## src/rtl/alu_pkg.sv

```systemverilog
// Shared ALU encodings: ALUOp values, R-type funct codes, ALU select enum.
// Imported by the ALU control decoder and by the ALU itself.
package alu_pkg;

    localparam logic [1:0] ALUOP_MEM   = 2'b00;
    localparam logic [1:0] ALUOP_BEQ   = 2'b01;
    localparam logic [1:0] ALUOP_RTYPE = 2'b10;
    localparam logic [1:0] ALUOP_RSVD  = 2'b11;

    localparam logic [5:0] FUNCT_ADD = 6'b100000;
    localparam logic [5:0] FUNCT_SUB = 6'b100010;
    localparam logic [5:0] FUNCT_AND = 6'b100100;
    localparam logic [5:0] FUNCT_OR  = 6'b100101;
    localparam logic [5:0] FUNCT_SLT = 6'b101010;

    // SEL_NOP makes the ALU pass operand A through unchanged
    typedef enum logic [2:0] {
        SEL_AND = 3'b000,
        SEL_OR  = 3'b001,
        SEL_ADD = 3'b010,
        SEL_NOP = 3'b011,
        SEL_SUB = 3'b110,
        SEL_SLT = 3'b111
    } alu_sel_e;

    // Decoder response: select code plus unsupported-encoding flag
    typedef struct packed {
        alu_sel_e sel;
        logic     illegal;
    } alu_ctl_t;

endpackage

```

## src/rtl/alu_funct_decode.sv

```systemverilog
// R-type funct -> {select, illegal} lookup. Full 6-bit compare, so any
// funct outside the supported set maps to SEL_NOP and flags illegal.
module alu_funct_decode
    import alu_pkg::*;
(
    input  logic [5:0] funct,
    output alu_ctl_t   ctl
);

    // Combinational funct lookup; default arm keeps outputs X-free
    always_comb begin
        ctl = '{sel: SEL_NOP, illegal: 1'b1};
        case (funct)
            FUNCT_ADD: ctl = '{sel: SEL_ADD, illegal: 1'b0};
            FUNCT_SUB: ctl = '{sel: SEL_SUB, illegal: 1'b0};
            FUNCT_AND: ctl = '{sel: SEL_AND, illegal: 1'b0};
            FUNCT_OR:  ctl = '{sel: SEL_OR,  illegal: 1'b0};
            FUNCT_SLT: ctl = '{sel: SEL_SLT, illegal: 1'b0};
            default:   ctl = '{sel: SEL_NOP, illegal: 1'b1};
        endcase
    end

endmodule

```

## src/rtl/alu_control.sv

```systemverilog
// EX-stage ALU control: ALUOp/funct -> ALU select code, plus a sticky
// debug flag recording any unsupported encoding since reset.
// Build option: ALU_CONTROL_SELECT_REG_EN registers select/illegal
// (1-cycle latency, reset to add/legal); otherwise they are combinational.
module alu_control
    import alu_pkg::*;
(
    input  logic       clk,
    input  logic       rst,
    input  logic [1:0] alu_op,
    input  logic [5:0] funct,
    output logic [2:0] select,
    output logic       illegal,
    output logic       illegal_seen
);

    alu_ctl_t rtype_ctl;
    alu_ctl_t dec_ctl;

    alu_funct_decode u_funct_decode (
        .funct (funct),
        .ctl   (rtype_ctl)
    );

    // ALUOp mux: memory/branch ops ignore funct, reserved op is a NOP
    always_comb begin
        dec_ctl = '{sel: SEL_NOP, illegal: 1'b1};
        case (alu_op)
            ALUOP_MEM:   dec_ctl = '{sel: SEL_ADD, illegal: 1'b0};
            ALUOP_BEQ:   dec_ctl = '{sel: SEL_SUB, illegal: 1'b0};
            ALUOP_RTYPE: dec_ctl = rtype_ctl;
            ALUOP_RSVD:  dec_ctl = '{sel: SEL_NOP, illegal: 1'b1};
            default:     dec_ctl = '{sel: SEL_NOP, illegal: 1'b1};
        endcase
    end

`ifdef ALU_CONTROL_SELECT_REG_EN
    alu_ctl_t ctl_q;

    // Output register, loaded every edge; resets to a legal add
    always_ff @(posedge clk) begin
        if (rst) ctl_q <= '{sel: SEL_ADD, illegal: 1'b0};
        else     ctl_q <= dec_ctl;
    end

    assign select  = ctl_q.sel;
    assign illegal = ctl_q.illegal;
`else
    assign select  = dec_ctl.sel;
    assign illegal = dec_ctl.illegal;
`endif

    // Sticky unsupported-encoding flag; reset wins over a same-edge set
    always_ff @(posedge clk) begin
        if (rst)          illegal_seen <= 1'b0;
        else if (illegal) illegal_seen <= 1'b1;
    end

endmodule

```

## config.mk

```make
export PLATFORM = asap7
export DESIGN_NAME = alu_control
export DESIGN_NICKNAME = d
export VERILOG_FILES = /design/src/rtl/alu_pkg.sv /design/src/rtl/alu_funct_decode.sv /design/src/rtl/alu_control.sv
export SDC_FILE = /design/constraint.sdc
export NUM_CORES = 1
export LEC_CHECK = 0
export ABC_AREA = 0
export BUFFER_PORTS_ARGS = -buffer_cell BUFx4_ASAP7_75t_R
export CORE_AREA = 1 1 5.1 5.3
export CORNER = BC
export CTS_BUF_LIST = BUFx4_ASAP7_75t_R BUFx8_ASAP7_75t_R
export DETAILED_ROUTE_END_ITERATION = 12
export DIE_AREA = 0 0 6.1 6.3
export GPL_TIMING_DRIVEN = 0
export PLACE_DENSITY_LB_ADDON = 0.15
export SYNTH_ARGS = -nofsm -noshare
export SYNTH_HDL_FRONTEND = slang
export SYNTH_HIERARCHICAL = 1
export SYNTH_MINIMUM_KEEP_SIZE = 0
export SYNTH_SLANG_ARGS = --single-unit
```

## constraint.sdc

```tcl
# times in ps, capacitances in fF
create_clock -name clk -period 170 [get_ports clk]
set_input_delay 8.5 -clock clk [delete_from_list [all_inputs] [get_ports clk]]
set_output_delay 8.5 -clock clk [all_outputs]
set_load 2 [all_outputs]
```

==> results.py, run 1 <==
metrics = {
    "sta": {
        "max_slew_margin": 0.9450,
        "finClkSkew_ps": 0,
        "setup_tns_ps": 0,
        "fmax_mhz": 8098,
        "finalHoldViolations": 0,
        "finalCritPeriodShare": 0.7264,
        "tightest_slew_ps": 17.61,
        "period_needed_ps": 123.5,
        "setup_violations": 0,
        "drv_slew": 0,
        "rsz0062_at_grt": "no",
    },
    "synthesis": {
        "syn_avg_cell_area_um2": 0.08945,
        "ys_ff_latch": 1,
        "synth_compound_area_frac": 0.2667,
        "synthCells": 22,
        "synthDominantCellAreaShare": 0.1556,
        "synth_comb_area_leader": "simple AND/OR/NAND/NOR gates",
        "synth-simple-area-share": 0.4000,
        "synthTopCellsByArea": "INVx1 (16%), OA21x2 (16%), DFFHQNx1 (15%)",
        "synth_top_area_cell": "INVx1",
        "synth_adder_area_share": 0,
        "syn-num-nets": 32,
        "synth_warnings": 33,
        "synth_xor_xnor_area_share": 0,
        "ys_seq_area_frac": 0.1481,
        "synth_cell_types": 14,
        "netlist_area_um2": 1.968,
    },
    "global_routing": {
        "grt_use_total": 0.01884,
        "grt.m2_usage": 0.02959,
        "gr-total-overflow": 0,
        "gr-usage-m3": 0.03987,
        "grt_max_degree": 6,
        "grt_pass1_wl_um": 96,
        "grt_pass1_vias": 265,
        "use_m4": 0.001147,
        "grt.busiest_layer": "M3",
    },
    "detailed_routing": {
        "route.final.wire_length_um": 58,
        "via_per_inst": 3.712,
        "drtAntennaViolNets": 0,
        "drcViolationCount": 0,
        "vias": 245,
        "drtIter0Drc": 1,
        "wl_per_cell_um": 0.8788,
        "dr.pass1.iters": 2,
    },
    "cells_and_area": {
        "nets": 48,
        "regMostFlops": "illegal_seen",
        "final_cells": 66,
        "largestRegisters": "illegal_seen x1",
        "most-common-layout-cells": "BUFx4 (14), INVx1 (7), OA21x2 (3)",
        "antennaDiodeCount": 0,
        "largest_register_ffs": 1,
        "final_common_cell": "BUFx4",
        "syn2layout_area_growth_pct": 117.1,
        "layout-drive-gt1-share": 0.5833,
    },
    "power": {
        "pwr-share-seq": 0.302,
        "total_power_mw": 0.03283,
        "sw_frac_of_total": 0.2697,
        "power_density_nw_per_um2": 7684,
        "leakage_nw": 2.380,
        "switching_power_mw": 0.008854,
        "power_frac_clock": 0,
        "p_comb_frac": 0.698,
        "power.internal_mw": 0.02397,
        "ir_drop_uv": 2077,
    },
    "worst_setup_path": {
        "required_ps": 162,
        "crit_fanout": 3,
        "crit_chain": "BUFx4 -> INVx1 -> NAND2x1 -> OR4x2 -> OR3x1 -> BUFx4",
        "worst-r2r-cell-count": 2,
        "critPathBufInv": 3,
        "crit_family": "simple AND/OR/NAND/NOR gates",
        "crit_path_frequent_cell": "BUFx4",
        "cpMaxStageDelayCell": "OR4x2",
        "start_kind": "input pin",
        "crit_path_end_kind": "output port",
        "worstPathArrival_ps": 115,
        "path_class": "in -> out",
        "path_depth": 6,
        "cpPeakStageDelay_ps": 31,
    },
    "floorplanning": {
        "die_width_um": 6.100,
        "coreArea_um2": 16.40,
        "die_area_um2": 38.43,
        "die_y_um": 6.300,
        "rows": 15,
        "initial_core_util": 0.1200,
        "ioPinCount": 15,
    },
    "worst_hold_path": {
        "holdPathStages": 3,
        "holdCritPathClass": "in -> reg",
    },
    "placement": {
        "placed_cells_incl_taps": 66,
        "gp_congestion": 0.4573,
        "hpwl_um": 56.70,
        "portBuffers": 14,
    },
    "clocking": {
        "clk_latency_ps": 0.07,
        "clk_pin_slew_worst_paths_ps": 0.2,
        "hold_buffers": 0,
        "cts_setup_buffers": 0,
        "ctsResizeCount": 0,
    },
    "run": {
        "cap_violations": 0,
    },
    "outcome": {
        "status": "complete, no violations",
    },
}
[logic make-up after synthesis]
group,after synthesis
buffers and inverters,8
AOI/OAI and AO/OA,5
and+or+nand+nor,8
DFF,1
[cell usage after synthesis]
cell type / count
AND2x2: 1
AND5x1: 1
NAND2x1: 1
INVx2: 1
OR4x2: 1
AND3x1: 1
OR4x1: 1
OA21x2: 3
AO21x1: 1
OR3x2: 1
INVx1: 7
DFFHQNx1: 1
AO22x1: 1
OR3x1: 1
[per-layer routing]
| layer | wire, µm | share of wire | vias to the layer above |
|---|---|---|---|
| M3 | 26 | 0.45 | 17 |
| M1 | - | - | 102 |
| M6 | 0 | 0 | 0 |
| M2 | 16 | 0.28 | 115 |
| M4 | 3 | 0.052 | 11 |
| M7 | 0 | 0 | - |
| M5 | 12 | 0.21 | 0 |
[tightest hold or removal path, stage by stage]
cell	delay, ps
BUFx4	14
INVx1	5
OA21x2	11
[power by group through the flow]
stage / Combinational [mW] / Clock (mW) / Sequential [mW]
floorplan: 0.00895 / 0 / 0.00989
global placement: 0.0228 / 0 / 0.00991
detailed placement: 0.0231 / 0 / 0.00994
CTS: 0.0231 / 0 / 0.00994
global route: 0.0239 / 0 / 0.00997
finish: 0.0229 / 0 / 0.00992
[per-stage QoR]
| step | setup slack, ps | util | hold WS, ps | cell area, µm² |
|---|---|---|---|---|
| finish | 46.51 | 0.2604 | 29.40 | 4.272 |
| global route | 42.36 | 0.2604 | 29.77 | 4.272 |
| CTS | 46.39 | 0.2604 | 29.55 | 4.272 |
| detailed placement | 46.33 | 0.2604 | 29.64 | 4.272 |
| global placement | 47.29 | 0.2604 | 29.39 | 4.272 |
| floorplan | 73.87 | - | 12.83 | 1.968 |
[path summary, 6_finish.rpt]
path | from | to | slack, ps
max | funct[4] | select[1] | 47
min | rst | illegal_seen | 29
max reg2reg | illegal_seen | illegal_seen | 98
min reg2reg | illegal_seen | illegal_seen | 47
[layout make-up]
type	instances	area [µm²]
flip-flops and latches	1	0.2916
fillers	93	12.13
repair buffers	14	1.429
inverters	8	0.3645
multi-input cells	13	1.312
well taps	30	0.8748
No activity file was read; power rests on OpenSTA's default activity.
==> run 2, diff against run 1 <==
--- a/config.mk
+++ b/config.mk
@@ -5,7 +5,7 @@
 export SDC_FILE = /design/constraint.sdc
 export NUM_CORES = 1
 export LEC_CHECK = 0
-export ABC_AREA = 0
+export ABC_AREA = 1
 export BUFFER_PORTS_ARGS = -buffer_cell BUFx4_ASAP7_75t_R
 export CORE_AREA = 1 1 5.1 5.3
 export CORNER = BC
==> constraint.sdc (replaced) <==
# times in ps, capacitances in fF
create_clock -name clk -period 100 [get_ports clk]
set_input_delay 5 -clock clk [delete_from_list [all_inputs] [get_ports clk]]
set_output_delay 5 -clock clk [all_outputs]
set_load 2 [all_outputs]
==> results.py, run 2 <==
metrics = {
    "synthesis": {
        "yosys-top-cells-count": "INVx1 (6), INVx2 (5), NOR2x1 (5)",
        "synth_flop_cell": "DFFHQNx1",
        "synth_xor_xnor_area_share": 0,
        "synth_comb_area_leader": "simple AND/OR/NAND/NOR gates",
        "synth-simple-area-share": 0.5204,
        "synthTopCellsByArea": "NOR2x1 (14%), NAND3x1 (10%), DFFHQNx1 (9.0%)",
        "yosysMostFrequentCell": "INVx1",
        "synthDominantCellAreaShare": 0.1357,
        "ys_ff_latch": 1,
        "async_flop_share": 0,
        "ys_seq_area_frac": 0.09050,
        "synth_warnings": 33,
        "synth_compound_area_frac": 0.1946,
        "synth_cell_types": 16,
        "syn_avg_cell_area_um2": 0.09764,
        "syn-num-nets": 43,
        "synth_adder_area_share": 0,
        "netlist_area_um2": 3.222,
        "synth_top_area_cell": "NOR2x1",
        "synthCells": 33,
    },
    "sta": {
        "setup_ws_ps": -3.830,
        "max_slew_margin": 0.9162,
        "fmax_mhz": 9631,
        "rsz0062_at_grt": "yes",
        "finalCritPeriodShare": 1.038,
        "finClkSkew_ps": 0,
        "tightest_slew_ps": 26.81,
        "hold_ws_ps": 16.13,
        "finalHoldViolations": 0,
        "period_needed_ps": 103.8,
        "setup_violations": 2,
        "drv_slew": 0,
    },
    "worst_setup_path": {
        "start_kind": "input pin",
        "worstPathArrival_ps": 99,
        "required_ps": 95,
        "crit_path_end_kind": "output port",
        "crit_fanout": 4,
        "path_class": "in -> out",
    },
    "placement": {
        "portBuffers": 14,
        "placed_cells_incl_taps": 77,
        "gp_congestion": 0.4573,
        "hpwl_um": 55.70,
    },
    "detailed_routing": {
        "route.final.wire_length_um": 54,
        "vias": 275,
        "drcViolationCount": 0,
        "drtIter0Drc": 0,
        "wl_m4_um": 8,
        "drtAntennaViolNets": 0,
        "wl_m2_um": 19,
        "wl_per_cell_um": 0.6923,
        "wl_m3_um": 21,
        "dr.pass1.iters": 1,
        "via_per_inst": 3.526,
    },
    "clocking": {
        "clk_latency_ps": 0.04,
        "clk_pin_slew_worst_paths_ps": 0.1,
        "hold_buffers": 0,
    },
    "floorplanning": {
        "initial_core_util": 0.1964,
        "die_width_um": 6.100,
        "die_y_um": 6.300,
        "coreArea_um2": 16.40,
        "ioPinCount": 15,
        "rows": 15,
        "die_area_um2": 38.43,
    },
    "worst_hold_path": {
        "holdCritPathClass": "in -> reg",
    },
    "run": {
        "cap_violations": 0,
    },
    "power": {
        "p_comb_frac": 0.770,
        "power_frac_clock": 0,
        "power_density_nw_per_um2": 12130,
        "leakage_nw": 3.979,
        "ir_drop_uv": 3679,
        "power.internal_mw": 0.04713,
        "total_power_mw": 0.07535,
        "sw_frac_of_total": 0.3745,
        "switching_power_mw": 0.02822,
        "pwr-share-seq": 0.230,
    },
    "global_routing": {
        "grt_use_total": 0.01902,
        "gr-total-overflow": 0,
        "grt_pass1_wl_um": 104,
        "grt_pass1_vias": 294,
        "grt_max_degree": 5,
    },
    "outcome": {
        "status": "finished with violations",
        "violations": "setup timing",
    },
    "cells_and_area": {
        "layout-drive-gt1-share": 0.5833,
        "post-route-util": 0.3787,
        "largestRegisters": "illegal_seen x1",
        "final_cells": 78,
        "most-common-layout-cells": "INVx1 (5), BUFx4 (5), BUFx4f (5)",
        "largest_register_ffs": 1,
        "syn2layout_area_growth_pct": 92.77,
        "regMostFlops": "illegal_seen",
        "fillers": 92,
        "antennaDiodeCount": 0,
        "nets": 60,
    },
}
run 2: power groups by stage:
| stage | logic [mW] | clock network [mW] | registers (mW) |
|---|---|---|---|
| floorplan | 0.0223 | 0 | 0.0173 |
| global placement | 0.0491 | 0 | 0.0173 |
| detailed placement | 0.0490 | 0 | 0.0173 |
| CTS | 0.0581 | 0 | 0.0173 |
| global route | 0.0604 | 0 | 0.0174 |
| finish | 0.0580 | 0 | 0.0173 |
run 2: cell families (layout without fill, tap and decap cells):
family,count (synthesis),in the layout
AND/OR/NAND/NOR,15,15
AO/OA/AOI/OAI,5,5
buffers and inverters,12,27
flip-flops,1,1
run 2: final cells by class:
cell class | count | area (µm²) | share of cell area
multi-input cells | 20 | 2.420 | 0.3897
repair buffers | 15 | 1.881 | 0.3028
well taps | 30 | 0.8748 | 0.1408
inverters | 12 | 0.7436 | 0.1197
flip-flops and latches | 1 | 0.2916 | 0.04695
run 2: stage by stage:
step	cell area [µm²]	setup slack, ps	setup TNS [ps]
floorplan	3.222	15.78	0
global placement	5.526	-17.77	-49.47
detailed placement	5.526	-17.64	-49.67
CTS	6.182	-6.090	-7.306
global route	6.211	-9.309	-16.00
finish	6.211	-3.830	-4.964
run 2: worst paths after layout:
kind	from	to	slack, ps	cells after the start
setup reg to reg	illegal_seen	illegal_seen	39	1
setup / recovery	funct[5]	illegal	-4	9
hold / removal	rst	illegal_seen	16	2
hold reg to reg	illegal_seen	illegal_seen	36	1
run 2: per-layer routing:
| metal | vias up | track usage | share of wire |
|---|---|---|---|
| M1 | 128 | - | - |
| M2 | 126 | 0.03967 | 0.35 |
| M3 | 15 | 0.03417 | 0.39 |
| M4 | 6 | 0.01147 | 0.15 |
| M5 | 0 | 0.008705 | 0.093 |
| M6 | 0 | 0 | 0 |
| M7 | - | 0 | 0 |
run 2: worst max-delay path: stages:
cell and delay [ps]:
BUFx12f 9, INVx4 4, NOR2x2 11, INVx2 7
AOI211x1 14, NOR2x1 11, OAI21x1 12, INVx1 8
BUFx4f 14
run 2: what timing repair did:
action | 4_1_cts | 5_1_grt
pin swaps | 9 | 4
gates resized for setup | 23 | 1
cloned | 0 | 0
setup buffers | 1 | 0
endpoints found under the hold margin | 0 | 0
setup endpoints to repair | 5 | 4
==> run 3, diff against run 2 <==
--- a/config.mk
+++ b/config.mk
@@ -13,9 +13,8 @@
 export DETAILED_ROUTE_END_ITERATION = 12
 export DIE_AREA = 0 0 6.1 6.3
 export GPL_TIMING_DRIVEN = 0
+export MAX_ROUTING_LAYER = M5
 export PLACE_DENSITY_LB_ADDON = 0.15
 export SYNTH_ARGS = -nofsm -noshare
 export SYNTH_HDL_FRONTEND = slang
-export SYNTH_HIERARCHICAL = 1
-export SYNTH_MINIMUM_KEEP_SIZE = 0
 export SYNTH_SLANG_ARGS = --single-unit
==> results.py, run 3 <==
metrics = {
    "worst_setup_path": {
        "crit_fanout": 2,
        "path_class": "in -> out",
        "start_kind": "input pin",
        "required_ps": 95,
        "reg2reg_slack_ps": 38,
        "worstPathArrival_ps": 92,
        "crit_path_end_kind": "output port",
    },
    "detailed_routing": {
        "dr.pass1.iters": 1,
        "drtAntennaViolNets": 0,
        "vias": 273,
        "wl_per_cell_um": 0.7733,
        "drcViolationCount": 0,
        "via_per_inst": 3.640,
        "route.final.wire_length_um": 58,
        "drtIter0Drc": 0,
    },
    "synthesis": {
        "synth_warnings": 1,
        "synthDominantCellAreaShare": 0.1485,
        "async_flop_share": 0,
        "yosysMostFrequentCell": "INVx1",
        "ys_seq_area_frac": 0.09901,
        "synth_comb_area_leader": "simple AND/OR/NAND/NOR gates",
        "netlist_area_um2": 2.945,
        "synth_flop_cell": "DFFHQNx1",
        "synth_compound_area_frac": 0.1881,
        "synth-simple-area-share": 0.5743,
        "synthCells": 30,
        "syn-num-nets": 40,
        "synth_top_area_cell": "NAND2x2",
        "syn_avg_cell_area_um2": 0.09817,
        "synth_xor_xnor_area_share": 0,
        "synthTopCellsByArea": "NAND2x2 (15%), INVx1 (12%), OAI21x1 (12%)",
        "synth_adder_area_share": 0,
        "synth_cell_types": 13,
        "yosys-top-cells-count": "INVx1 (8), NAND2x1 (3), NAND2x2 (3), NOR2x1 (3), OAI21x1 (3)",
        "ys_ff_latch": 1,
    },
    "floorplanning": {
        "die_width_um": 6.100,
        "ioPinCount": 15,
        "initial_core_util": 0.1796,
        "rows": 15,
        "die_area_um2": 38.43,
        "coreArea_um2": 16.40,
        "die_y_um": 6.300,
    },
    "cells_and_area": {
        "postLayoutCellArea_um2": 6.517,
        "antennaDiodeCount": 0,
        "syn2layout_area_growth_pct": 121.3,
        "fillers": 90,
        "largestRegisters": "illegal_seen x1",
        "nets": 57,
        "most-common-layout-cells": "NAND2x2 (5), BUFx4 (5)",
        "regMostFlops": "illegal_seen",
        "layout-drive-gt1-share": 0.6889,
        "largest_register_ffs": 1,
    },
    "power": {
        "p_comb_frac": 0.787,
        "total_power_mw": 0.08149,
        "power_density_nw_per_um2": 12500,
        "power.internal_mw": 0.05265,
        "leakage_nw": 4.544,
        "sw_frac_of_total": 0.3538,
        "pwr-share-seq": 0.213,
        "power_frac_clock": 0,
        "switching_power_mw": 0.02883,
        "ir_drop_uv": 3784,
    },
    "sta": {
        "tightest_slew_ps": 21.44,
        "finClkSkew_ps": 0,
        "fmax_mhz": 10300,
        "drv_slew": 0,
        "finalHoldViolations": 0,
        "hold_ws_ps": 16.15,
        "setup_violations": 0,
        "period_needed_ps": 97.13,
        "rsz0062_at_grt": "yes",
        "max_slew_margin": 0.9330,
        "finalCritPeriodShare": 0.9713,
    },
    "run": {
        "cap_violations": 0,
    },
    "global_routing": {
        "grt_use_total": 0.02674,
        "grt_pass1_vias": 305,
        "grt_pass1_wl_um": 112,
        "gr-total-overflow": 0,
        "grt_max_degree": 5,
    },
    "placement": {
        "hpwl_um": 56.10,
        "portBuffers": 14,
        "placed_area_um2": 5.249,
        "gp_congestion": 0.4704,
    },
    "outcome": {
        "status": "complete, no violations",
    },
    "worst_hold_path": {
        "holdCritPathClass": "in -> reg",
    },
    "clocking": {
        "clk_latency_ps": 0.04,
        "clk_pin_slew_worst_paths_ps": 0.1,
    },
}
run 3: cells by family (layout without fill, tap and decap cells):
logic type,after synthesis,in the layout
simple gates,15,15
compound gates,5,5
flops,1,1
buf+inv,9,24
run 3: layer usage:
metal	global-route usage	wire length (µm)	part of all wire
M7	-	0	0
M6	-	0	0
M5	0.009793	6	0.10
M4	0.002294	5	0.086
M3	0.04638	30	0.52
M2	0.03976	16	0.28
run 3: worst paths after layout:
check	startpoint	endpoint	cells past startpoint
worst min-delay path	rst	illegal_seen	2
worst min register to register	illegal_seen	illegal_seen	1
worst max register to register	illegal_seen	illegal_seen	1
worst max-delay path	funct[4]	select[0]	9
run 3: cell type report:
class / instances / area [µm²] / share of cell area
Inverter: 9 / 0.5686 / 0.08725
Multi-Input combinational cell: 20 / 2.610 / 0.4004
Sequential cell: 1 / 0.2916 / 0.04474
Tap cell: 30 / 0.8748 / 0.1342
Timing Repair Buffer: 15 / 2.172 / 0.3333
run 3: what timing repair did:
| item | CTS | global route |
|---|---|---|
| hold buffers | 0 | 0 |
| setup buffers | 0 | 1 |
| pin swaps | 10 | 3 |
| gates resized for setup | 26 | 8 |
| setup endpoints to repair | 4 | 4 |
run 3: worst max-delay path: stages:
cell	delay (ps)
BUFx12f	10
INVx6	5
NAND3x2	11
INVx2	8
NAND2x2	9
NOR2x1	9
OAI21x1	13
NAND2x2	7
BUFx6f	13
run 3: stage by stage:
stage | worst slack, ps | std cells | utilization | TNS (ps)
floorplan | 17.93 | 30 | - | 0
global placement | -18.02 | 74 | 0.3200 | -44.49
detailed placement | -17.91 | 74 | 0.3200 | -43.85
CTS | 0.06507 | 74 | 0.3644 | 0
global route | -1.542 | 75 | 0.3973 | -1.542
finish | 2.869 | 75 | 0.3973 | 0
run 3: power by group through the flow:
stage | logic, mW | clock network (mW) | registers, mW
6_report | 0.0642 | 0 | 0.0173
5_1_grt | 0.0666 | 0 | 0.0174
2_1_floorplan | 0.0210 | 0 | 0.0173
3_5_place_dp | 0.0468 | 0 | 0.0174
4_1_cts | 0.0567 | 0 | 0.0174
3_3_place_gp | 0.0469 | 0 | 0.0174
